File: src/rtl/seq_det_param.sv
// -----------------------------------------------------------------------------
// seq_det_param
//   Parameterised serial bit-pattern detector on a 1-bit control-path stream.
//   It keeps the last LEN-1 accepted bits and compares them, together with the
//   current input bit, against PATTERN. The pattern, its length, overlap mode
//   and output style (Mealy or Moore) are all parameters. The block also has a
//   qualifying enable, a synchronous clear and a saturating match counter.
//
// Parameters
//   LEN      pattern length in bits (2..32)
//   PATTERN  target pattern; PATTERN[LEN-1] is compared to the oldest bit
//   OVERLAP  0 = history restarts after a match, 1 = overlapping matches
//   MOORE    0 = z is combinational (same cycle as the last bit),
//            1 = z is registered (the cycle after the last bit)
//   CNT_W    width of match_cnt
//
// Ports
//   clk        in   rising-edge clock
//   rst        in   asynchronous reset, active low
//   en         in   x is sampled only when en=1
//   clr        in   synchronous clear of history, counter and Moore z
//   x          in   serial input bit
//   z          out  match pulse
//   match_cnt  out  matches since reset/clr, saturating at all-ones
// -----------------------------------------------------------------------------
module seq_det_param #(
   parameter int unsigned          LEN     = 4,
   parameter logic [LEN-1:0]       PATTERN = 4'b1010,
   parameter bit                   OVERLAP = 1'b0,
   parameter bit                   MOORE   = 1'b0,
   parameter int unsigned          CNT_W   = 8
) (
   input  logic             clk,
   input  logic             rst,
   input  logic             en,
   input  logic             clr,
   input  logic             x,
   output logic             z,
   output logic [CNT_W-1:0] match_cnt
);

   // fill counts 0..LEN-1, so $clog2(LEN) bits are always enough.
   localparam int unsigned FW = (LEN > 2) ? $clog2(LEN) : 1;

   logic [LEN-2:0] hist;     // newest accepted bit in bit 0
   logic [FW-1:0]  fill;     // number of valid bits in hist
   logic [LEN-1:0] window;   // candidate pattern: history plus current bit
   logic           full;
   logic           match;

   assign window = {hist, x};
   assign full   = (fill == FW'(LEN-1));

   // A match needs LEN accepted bits since reset/clr (or since the previous
   // match in non-overlapping mode); clr suppresses a completing pattern.
   assign match  = en & ~clr & full & (window == PATTERN);

   // History and fill only advance on accepted bits, so en=0 gaps are
   // transparent to a partially received pattern.
   always_ff @(posedge clk or negedge rst) begin
      if (!rst) begin
         hist <= '0;
         fill <= '0;
      end else if (clr) begin
         hist <= '0;
         fill <= '0;
      end else if (en) begin
         hist <= window[LEN-2:0];
         if (match && !OVERLAP) begin
            fill <= '0;
         end else if (!full) begin
            fill <= fill + 1'b1;
         end
      end
   end

   // Saturating counter: holds at all-ones instead of wrapping.
   always_ff @(posedge clk or negedge rst) begin
      if (!rst) begin
         match_cnt <= '0;
      end else if (clr) begin
         match_cnt <= '0;
      end else if (match && (match_cnt != '1)) begin
         match_cnt <= match_cnt + 1'b1;
      end
   end

   generate
      if (MOORE) begin : g_moore
         logic z_q;
         // match is already 0 under clr or en=0, so z_q drops on those edges.
         always_ff @(posedge clk or negedge rst) begin
            if (!rst) begin
               z_q <= 1'b0;
            end else begin
               z_q <= match;
            end
         end
         assign z = z_q;
      end else begin : g_mealy
         // hist/fill are cleared asynchronously, so z is 0 while rst=0.
         assign z = match;
      end
   endgenerate

endmodule
File: config.mk
export PLATFORM = ihp-sg13g2
export DESIGN_NAME = seq_det_param
export DESIGN_NICKNAME = d
export VERILOG_FILES = /design/src/rtl/seq_det_param.sv
export SDC_FILE = /design/constraint.sdc
export NUM_CORES = 1
export LEC_CHECK = 0
export BUFFER_PORTS_ARGS = -buffer_cell sg13g2_buf_4
export CORE_AREA = 18 18 81 84
export CTS_CLUSTER_DIAMETER = 200
export DETAILED_ROUTE_END_ITERATION = 10
export DIE_AREA = 0 0 99 102
export PLACE_DENSITY_LB_ADDON = 0.1
export SKIP_CTS_REPAIR_TIMING = 1
export SLEW_MARGIN = 20
export SYNTH_ARGS = -nofsm -noshare
export SYNTH_HDL_FRONTEND = slang
export SYNTH_SLANG_ARGS = --single-unit
File: constraint.sdc
create_clock -name clk -period 1.75 [get_ports clk]
set_input_delay 0.35 -clock clk [delete_from_list [all_inputs] [get_ports clk]]
set_output_delay 0.35 -clock clk [all_outputs]
set_load 0.01 [all_outputs]
Yosys cells after proc, flatten, opt, wreduce, memory -nomap -nowiden
Index checks and enable logic that the tools add are counted.

Add/subtract/negate cells: 2. Bitwise operators: 4. Reductions and logical operators: 4. Muxes and demuxes: 8. Equal/unequal tests: 4.

Operator list (number): 8-bit 2-to-1 mux (2); 8-bit by 1-bit adder with 8-bit output (second input constant) (1); 2-bit 2-to-1 mux (4); 8-bit != test (second input constant) (1); 3-bit 2-to-1 mux (2); 4-bit equality test (second input constant) (1); 2-bit nonzero test (2); 1-bit AND (3); 3-bit by 2-bit != test with 1-bit output (second input constant) (1); 2-bit by 1-bit adder with 2-bit output (second input constant) (1); 2-bit equality test (second input constant) (1); 2-bit AND reduction (1); 1-bit logical AND (1); 1-bit NOT (1).

Output and inout port bits: 9. Word-level logic and storage cells: 25. Register bits: 13. Input bits: 5.

Depth between registers and ports, before layout
Gate-level depths: netlist of run 1.

Depth in word-level cells: 7. Gate-level depth with buffers: 7. Mapped depth without buffers: 5.

Worst setup path before layout of run 1
No wires, ideal clock.

Kind: input -> register. Start: input port clr. End: register match_cnt[4]. Data required time: 1.628 ns. Setup slack: 0.547 ns. Stages: 6. Arrival: 1.081 ns. Setup time: 0.122 ns. Buffers on the path: 2. Cells stage by stage: buf_4 nand3b_1 or4_1 buf_4 nor4_2 mux2_1.

Cells in the longest elaborated chain, start to end: 6. Elaborated cells between the ends (all ways): 7. Those cells by class: mux (1); bitwise (4); reduce/logical (2).

RTL lines: start, declared (RTL line 36) `input logic clr,`; 1-bit NOT (RTL line 56) `assign match = en & ~clr & full & (window == PATTERN);`; 1-bit AND (3 in series) (RTL line 56); 1-bit logical AND (RTL line 83) `end else if (match && (match_cnt != '1)) begin`; 2-bit nonzero test (no line); end signal, assigned (RTL line 84) `match_cnt <= match_cnt + 1'b1;`; end, declared (RTL line 39) `output logic [CNT_W-1:0] match_cnt`.

Parallel ways exist; a longest one is shown, timed or not. A chain may end at the register's enable or synchronous reset.

Final worst setup path of run 1
Start: input port x. End: output port z.

Cells in the longest elaborated chain, start to end: 2.

RTL lines: start, declared (RTL line 37) `input logic x,`; 4-bit equality test (RTL line 56); 1-bit AND (RTL line 56); end, declared (RTL line 38) `output logic z,`.

No other way between the ends.

==> results of run 1 <==
-- kinds of logic (layout without fill, tap and decap cells) --
logic type,count (synthesis),in the layout
and+or+nand+nor,41,41
DFF,13,13
buffers and inverters,10,27
muxes,3,3
AOI/OAI and AO/OA,11,11
-- sequential cells by signal, indices dropped and copies added, names as in the netlist --
register	flops
match_cnt	8
fill	2
hist	3
-- critical path: cells and delay by family --
kind	cells	cell delay, ps
buf+inv	3	260
simple gates	2	420
-- cell type report --
| class | count | share of cell area [%] |
|---|---|---|
| Clock buffer | 3 | 1.83 |
| Clock inverter | 1 | 0.367 |
| Inverter | 6 | 2.32 |
| Multi-Input combinational cell | 55 | 37.9 |
| Sequential cell | 13 | 42.9 |
| Timing Repair Buffer | 17 | 14.7 |
-- cells in the mapped netlist (all sizes together), types with 2 or more instances --
master   n  area share [%]
a21oi    8             5.7
and4     2             2.3
buf      4             3.4
dfrbpq  13              50
inv      6             2.7
mux2     3             4.3
nand2    6             3.4
nand2b   6             4.3
nand3    3             2.1
nor2     6             3.4
nor2b    2             1.4
nor3     9             6.4
nor4     2             3.4
o21ai    3             2.1
or4      2             2.3
-- layer usage --
metal	GRT usage [%]	part of all wire, %	vias up
Metal1	-	-	316
Metal2	8.32	57	229
Metal3	5.20	43	2
Metal4	0	0.29	0
Metal5	0	0	-
-- per-stage QoR --
step           cells  area (um2)  total power, W
2_1_floorplan     78        1280        0.000427
3_3_place_gp      91        1450        0.000439
3_5_place_dp      91        1450        0.000440
4_1_cts           95        1480        0.000537
5_1_grt           95        1480        0.000552
6_report          95        1480        0.000529
-- power groups by stage --
stage          clock network (W)  registers, W   logic, W
6_report               0.0000999      0.000406  0.0000237
5_1_grt                 0.000120      0.000404  0.0000276
3_5_place_dp                   0      0.000415  0.0000247
2_1_floorplan                  0      0.000414  0.0000129
3_3_place_gp                   0      0.000415  0.0000241
4_1_cts                 0.000107      0.000405  0.0000247
-- how the worst min path moves through the flow --
stage / from / end / slack (ps) / depth (start not counted)
after floorplan: hist[1]$_DFFE_PN0P_ / hist[2]$_DFFE_PN0P_ / 280 / 2
after global placement: hist[2]$_DFFE_PN0P_ / hist[2]$_DFFE_PN0P_ / 290 / 2
after detailed placement: hist[2]$_DFFE_PN0P_ / hist[2]$_DFFE_PN0P_ / 300 / 2
after CTS: hist[2]$_DFFE_PN0P_ / hist[2]$_DFFE_PN0P_ / 320 / 2
after global routing: hist[2]$_DFFE_PN0P_ / hist[2]$_DFFE_PN0P_ / 340 / 2
final: hist[2]$_DFFE_PN0P_ / hist[2]$_DFFE_PN0P_ / 320 / 2
==> results.ini, run 1 <==
[grt]
antenna_found_initial=0
grt_pass1_wl_um=3570
grtUsageTotal_pct=3.31
grt_max_degree=9
grt_pass1_vias=601
gr-total-overflow=0

[worst_setup_path]
critPathArrivalTime_ps=1040
rr_startpoint=hist[1]$_DFFE_PN0P_
slowest_delay_ps=310
startpoint_type=input pin
crit_chain=buf_4, nand2b_1, or4_1, inv_2, buf_4
cp-end-kind=output port
path_max_fanout=8
reg2reg_to=match_cnt[4]$_DFFE_PN0P_
critPathLaunch=x
crit_slowest_cell=or4_1
criticalPathCategory=input pin to output port
crit_end=z
reg2reg_depth=4
cp.required_ps=1400
r2r_slack_ps=620
cpMostUsedCell=buf_4

[timing]
skew_ps=9.84
whs_ps=318
setup_slack_ps=365
hold_viol_final=0
tightestPinTransition_ps=283
grt_setup_unrepaired=false
period_minus_slack_ps=1390
setup_viol=0
max-slew-margin-rel_pct=88.7
maxSlewViolCount=0
post-route-period-util_pct=79.2
clock.fmax_mhz=722
fanout_violations=0
tns_ps=0

[synthesis]
syn-num-nets=83
synthCells=78
yosys_most_used_dff=dfrbpq_1
synth_cell_types=20
synth_compound_area_share_pct=7.81
synthSimpleGateAreaFrac_pct=32.0
avgSynthCellArea_um2=16.4
syn_area_um2=1280
synthMuxAreaShare_pct=4.26
synth_xor_area_share_pct=0
seq_area_frac_synth_pct=49.9
yosys_warnings=1
synth_comb_area_leader=simple AND/OR/NAND/NOR gates
synth_seq_cells=13

[route]
dr.pass1.iters=2
routedWlPerCell_um=21.8
wirelength_um=2070
metal3_length_um=883
vias=547
metal4_wirelength_um=6
dr.first_iter.drc_count=45
drc=0
wirelength_metal2_um=1180
antenna_left=0
via_per_inst=5.76

[die]
rows=17
dieHeight_um=102
taps=0
io_pins=14
initial_core_util_pct=31.9
coreArea_um2=4010
fp.dieArea_um2=10100
die-width_um=99

[layout]
multiInputGateArea_um2=562
layout_common_cells=dfrbpq_1, buf_4, nor3_1
final_core_util_pct=37.0
final_nets=101
fillers=268
synthToLayoutAreaGrowth_pct=16.2
seqCellArea_um2=637
n_antenna_cell=0
layout-drive-gt1-share_pct=20.0

[power]
pwr-share-seq_pct=76.6
switching_power_w=0.0000790
netSwitchingFraction_pct=14.9
p_int_w=0.000450
p_leak_nw=162
power_frac_clock_pct=18.9
vdd_ir_drop_max_v=0.00265
powerDensity_nw_per_um2=357
comb_power_share_pct=4.5

[hold_path]
holdCritPathClass=flip-flop to flip-flop

[status]
status=finished clean

[placed_design]
io_buffers=13
dp_slack_ps=365
gp_congestion=0.472
dp_hpwl_um=1670

[clocking]
clkSinkCount=13
h-tree-depth=1
cts-buffers-inserted=3
cts_max_path_buffers=2
cts_tree=built
insertion_delay_ps=180
clk_pin_slew_ps=70
cts_root_buf=buf_2

[flow_run]
cap_violations=0

Note: power is estimated with default switching activity, not from simulation.
==> run 2, diff against run 1 <==
clock period = 1.25 ns   (was 1.75 ns; I/O delays follow)
==> run 2 against run 1 <==
Against the previous run:
- global-route usage grew 0.18 points
- worst hold slack lost 110 ps
- largest cell class unchanged
- largest power group unchanged
- combinational power rose by 54%
==> results.ini, run 2 (synthesis results as in run 1) <==
[die]
rows=17  ; unchanged
die-width_um=99  ; unchanged
coreArea_um2=4010  ; unchanged
fp.dieArea_um2=10100  ; unchanged
dieHeight_um=102  ; unchanged
io_pins=14  ; unchanged
taps=0  ; unchanged
initial_core_util_pct=31.9  ; unchanged

[timing]
tightestPinTransition_ps=299  ; was 283 ps
hold_viol_final=0  ; unchanged
tns_ps=0  ; unchanged
setup_viol=0  ; unchanged
post-route-period-util_pct=92.4
max-slew-margin-rel_pct=88.1  ; was 88.7%
whs_ps=204  ; was 318 ps
skew_ps=1.92  ; was 9.84 ps
fanout_violations=0  ; unchanged
grt_setup_unrepaired=false  ; unchanged
period_minus_slack_ps=1150
maxSlewViolCount=0  ; unchanged
clock.fmax_mhz=866

[flow_run]
cap_violations=0  ; unchanged

[grt]
grt_pass1_wl_um=3770  ; was 3570 um
grt_max_degree=9  ; unchanged
grtUsageTotal_pct=3.48  ; was 3.31%
grt_pass1_vias=602  ; was 601
antenna_found_initial=0  ; unchanged
gr-total-overflow=0  ; unchanged

[worst_setup_path]
r2r_slack_ps=130  ; was 620 ps
cp-end-kind=output port  ; unchanged
rr_startpoint=hist[1]$_DFFE_PN0P_  ; unchanged
path_max_fanout=6  ; was 8
critPathArrivalTime_ps=900  ; was 1040 ps
reg2reg_to=match_cnt[4]$_DFFE_PN0P_  ; unchanged
startpoint_type=flip-flop  ; was input pin
reg2reg_depth=5  ; was 4
criticalPathCategory=flip-flop to output port  ; was input pin to output port
cp.required_ps=1000  ; was 1400 ps

[placed_design]
gp_congestion=0.466  ; was 0.472
io_buffers=13  ; unchanged
dp_hpwl_um=1700  ; was 1670 um
place_area_um2=1470  ; was 1450 um2

[layout]
largest_reg_flops=8  ; unchanged
regMostFlops=match_cnt  ; unchanged
synthToLayoutAreaGrowth_pct=21.0  ; was 16.2%
final_common_cell=buf_4
seqCellArea_um2=639  ; was 637 um2
reg_top3=match_cnt x8, hist x3, fill x2  ; unchanged
final_nets=108  ; was 101
n_antenna_cell=0  ; unchanged
layout_common_cells=buf_4, dfrbpq_1, buf_1  ; was dfrbpq_1, buf_4, nor3_1
multiInputGateArea_um2=568  ; was 562 um2
final_area_um2=1550  ; was 1480 um2
fillers=255  ; was 268
layout-drive-gt1-share_pct=20.6  ; was 20.0%

[route]
metal3_length_um=933  ; was 883 um
routedWlPerCell_um=21.4  ; was 21.8 um
vias=582  ; was 547
dr.first_iter.drc_count=27  ; was 45
wirelength_metal2_um=1230  ; was 1180 um
via_per_inst=5.71  ; was 5.76
drc=0  ; unchanged
dr.pass1.iters=2  ; unchanged
metal4_wirelength_um=22  ; was 6 um
antenna_left=0  ; unchanged
wirelength_um=2190  ; was 2070 um

[hold_path]
hold_end=match_cnt[0]$_DFFE_PN0P_  ; was hist[2]$_DFFE_PN0P_
whs_path_depth=2  ; unchanged
min_from=clr  ; was hist[2]$_DFFE_PN0P_
holdCritPathClass=input pin to flip-flop  ; was flip-flop to flip-flop

[power]
p_leak_nw=161  ; was 162 nW
powerDensity_nw_per_um2=482  ; was 357 nW/um2
vdd_ir_drop_max_v=0.00226  ; was 0.00265 V
p_total_w=0.000746  ; was 0.000529 W

[clocking]
clkSinkCount=13  ; unchanged
cts_tree=built  ; unchanged
insertion_delay_ps=170  ; was 180 ps
cts_root_buf=buf_2  ; unchanged
clk_pin_slew_ps=80  ; was 70 ps
cts-buffers-inserted=3  ; unchanged
cts_max_path_buffers=2  ; unchanged
h-tree-depth=1  ; unchanged

[status]
status=finished clean  ; unchanged

==> run 2: power breakdown <==
group	switching [W]	internal, W	total, W
logic	0.0000196	0.0000169	0.0000365
registers	0.00000343	0.000564	0.000568
clock network	0.0000905	0.0000509	0.000142
total	0.000113	0.000632	0.000746
==> run 2: worst max path at each step <==
stage                        start                        to  cells after the start
2_1_floorplan                  clr  match_cnt[4]$_DFFE_PN0P_                      6
3_3_place_gp                   clr  match_cnt[4]$_DFFE_PN0P_                      5
3_5_place_dp                     x  match_cnt[2]$_DFFE_PN0P_                      6
4_1_cts        hist[1]$_DFFE_PN0P_                         z                      4
5_1_grt        fill[0]$_DFFE_PN0P_                         z                      4
6_report       hist[1]$_DFFE_PN0P_                         z                      4
==> run 2: area by class of cell <==
class,instances,area share (%)
Clock buffer,3,1.76
Inverter,6,2.46
Timing Repair Buffer,24,17.4
Clock inverter,1,0.352
Multi-Input combinational cell,55,36.7
Sequential cell,13,41.3
==> run 2: routing by layer <==
metal   GRT usage, %  part of all wire, %
Metal3          5.87                   43
Metal5             0                    0
Metal2          8.27                   56
Metal4             0                  1.0
==> run 2: per-stage QoR <==
stage,setup slack (ps),utilization (%),instances
after floorplan,147,-,78
after global placement,75.8,36.7,94
after detailed placement,89.5,36.7,94
after CTS,-30.1,37.6,98
after global routing,5.40,38.6,102
final,95.2,38.6,102
==> run 2: critical path, stage by stage (launching register included) <==
cell and delay [ps]:
dfrbpq_1 210, nand2b_2 130, or4_1 240, inv_4 60, buf_4 90
==> run 3, diff against run 2 <==
CORE_AREA = 20 20 83 86   (was 18 18 81 84)
DIE_AREA = 0 0 103 106   (was 0 0 99 102)
REMOVE_ABC_BUFFERS = 1   (was default)
==> run 3 against run 2 <==
Against the previous run:
- cell area increased by 0.94%
- register-to-register slack about the same
- clock skew grew 1.5 ps
- worst hold slack improved by 37 ps
- wire length grew 2.4%
- global-route usage fell by 0.50 points
- critical path depth stayed put
- clock power barely moved
- clock-buffer cell count did not move
- critical path type unchanged
- via count up 3.1%
- highest routed layer is now Metal3
==> results.ini, run 3 (synthesis results as in run 1) <==
[grt]
grtUsageTotal_pct=2.99  ; was 3.48%
grt_pass1_vias=562  ; was 602
grt_max_degree=9  ; unchanged
grt_pass1_wl_um=3430  ; was 3770 um
gr-total-overflow=0  ; unchanged
antenna_found_initial=0  ; unchanged

[layout]
final_area_um2=1560  ; was 1550 um2
synthToLayoutAreaGrowth_pct=22.2  ; was 21.0%
largest_reg_flops=8  ; unchanged
n_antenna_cell=0  ; unchanged
seqCellArea_um2=639  ; unchanged
layout_common_cells=buf_4, buf_1, dfrbpq_1  ; was buf_4, dfrbpq_1, buf_1
fillers=242  ; was 255
layout-drive-gt1-share_pct=20.0  ; was 20.6%
fin_cells=105  ; was 102
reg_top3=match_cnt x8, hist x3, fill x2  ; unchanged
multiInputGateArea_um2=562  ; was 568 um2
regMostFlops=match_cnt  ; unchanged
final_nets=111  ; was 108

[worst_setup_path]
crit_slowest_cell=or4_1  ; unchanged
path_max_fanout=6  ; unchanged
cp.required_ps=1000  ; about the same
startpoint_type=flip-flop  ; unchanged
critPathArrivalTime_ps=920  ; was 900 ps
criticalPathCategory=flip-flop to output port  ; unchanged
cp-end-kind=output port  ; unchanged
crit_chain=nand2b_1, or4_1, inv_2, buf_4  ; was nand2b_2, or4_1, inv_4, buf_4
slowest_delay_ps=230  ; was 240 ps

[clocking]
clkSinkCount=13  ; unchanged
insertion_delay_ps=180  ; was 170 ps
clk_pin_slew_ps=80  ; about the same
h-tree-depth=1  ; unchanged
cts-buffers-inserted=3  ; unchanged
cts_max_path_buffers=2  ; unchanged
cts_root_buf=buf_2  ; unchanged
cts_tree=built  ; unchanged

[die]
initial_core_util_pct=33.8  ; was 31.9%
fp.dieArea_um2=10900  ; was 10,100 um2
coreArea_um2=3770  ; was 4010 um2
die-width_um=103  ; was 99 um
dieHeight_um=106  ; was 102 um
rows=16  ; was 17
io_pins=14  ; unchanged
taps=0  ; unchanged

[timing]
maxSlewViolCount=0  ; unchanged
clock.fmax_mhz=855  ; was 866 MHz
period_minus_slack_ps=1170  ; was 1150 ps
tightestPinTransition_ps=201  ; was 299 ps
max-slew-margin-rel_pct=92.0  ; was 88.1%
post-route-period-util_pct=93.6  ; was 92.4%
setup_viol=0  ; unchanged
fanout_violations=0  ; unchanged
hold_viol_final=0  ; unchanged
skew_ps=3.44  ; was 1.92 ps

[power]
p_total_w=0.000748  ; was 0.000746 W
p_leak_nw=144  ; was 161 nW
vdd_ir_drop_max_v=0.00314  ; was 0.00226 V
powerDensity_nw_per_um2=480  ; was 482 nW/um2

[placed_design]
io_buffers=13  ; unchanged
dp_hpwl_um=1750  ; was 1700 um
place_area_um2=1480  ; was 1470 um2
gp_congestion=0.488  ; was 0.466
dp_cells=95  ; was 94

[route]
drc=0  ; unchanged
antenna_left=0  ; unchanged
wirelength_um=2240  ; was 2190 um
via_per_inst=5.71  ; about the same
dr.first_iter.drc_count=19  ; was 27
routedWlPerCell_um=21.3  ; was 21.4 um
vias=600  ; was 582
dr.pass1.iters=3  ; was 2

[flow_run]
cap_violations=0  ; unchanged

[status]
status=finished clean  ; unchanged

[hold_path]
holdCritPathClass=input pin to flip-flop  ; unchanged

run 3: changes by cell type in the layout (fill, tap and decap cells not counted), sizes merged:
cell and delta:
buf +3
run 3: power breakdown:
part           switching [W]  internal (W)
logic              0.0000203     0.0000182
registers         0.00000332      0.000564
clock network      0.0000913     0.0000509
total               0.000115      0.000633
run 3: critical path: cells and delay by family, from the launching register on:
kind / cells / cell delay (ps)
simple gates: 2 / 350
buf+inv: 2 / 190
flops: 1 / 200
run 3: per-layer routing:
metal   track usage (%)  up-vias  part of all wire (%)  routed length, um
Metal1                -      335                     -                  -
Metal2             7.17      265                    55               1220
Metal3             5.07        0                    45               1020
Metal4                0        0                     0                  0
Metal5                0        -                     0                  0
run 3: path summary, 6_finish.rpt:
kind | startpoint | to | slack [ps] | cells after the start
min | x | hist[0]$_DFFE_PN0P_ | 240 | 3
max | hist[1]$_DFFE_PN0P_ | z | 80 | 4
max in group asynchronous | rst | match_cnt[2]$_DFFE_PN0P_ | 770 | 2
min reg2reg | hist[1]$_DFFE_PN0P_ | hist[2]$_DFFE_PN0P_ | 320 | 2
min in group asynchronous | rst | match_cnt[5]$_DFFE_PN0P_ | 260 | 1
max reg2reg | hist[1]$_DFFE_PN0P_ | match_cnt[4]$_DFFE_PN0P_ | 140 | 5
run 3: area by class of cell:
type / instances / area share, %
Sequential cell: 13 / 40.9
Clock inverter: 1 / 0.349
Inverter: 6 / 2.21
Clock buffer: 3 / 1.74
Multi-Input combinational cell: 55 / 36.0
Timing Repair Buffer: 27 / 18.7
run 3: metrics by stage:
stage	utilization, %	worst slack, ps	TNS, ps	hold WS, ps
after floorplan	-	166	0	273
after global placement	39.2	59.7	0	293
after detailed placement	39.2	53.7	0	291
after CTS	40.1	-63.0	-63.0	237
after global routing	41.3	-14.2	-14.2	229
final	41.3	80.1	0	241
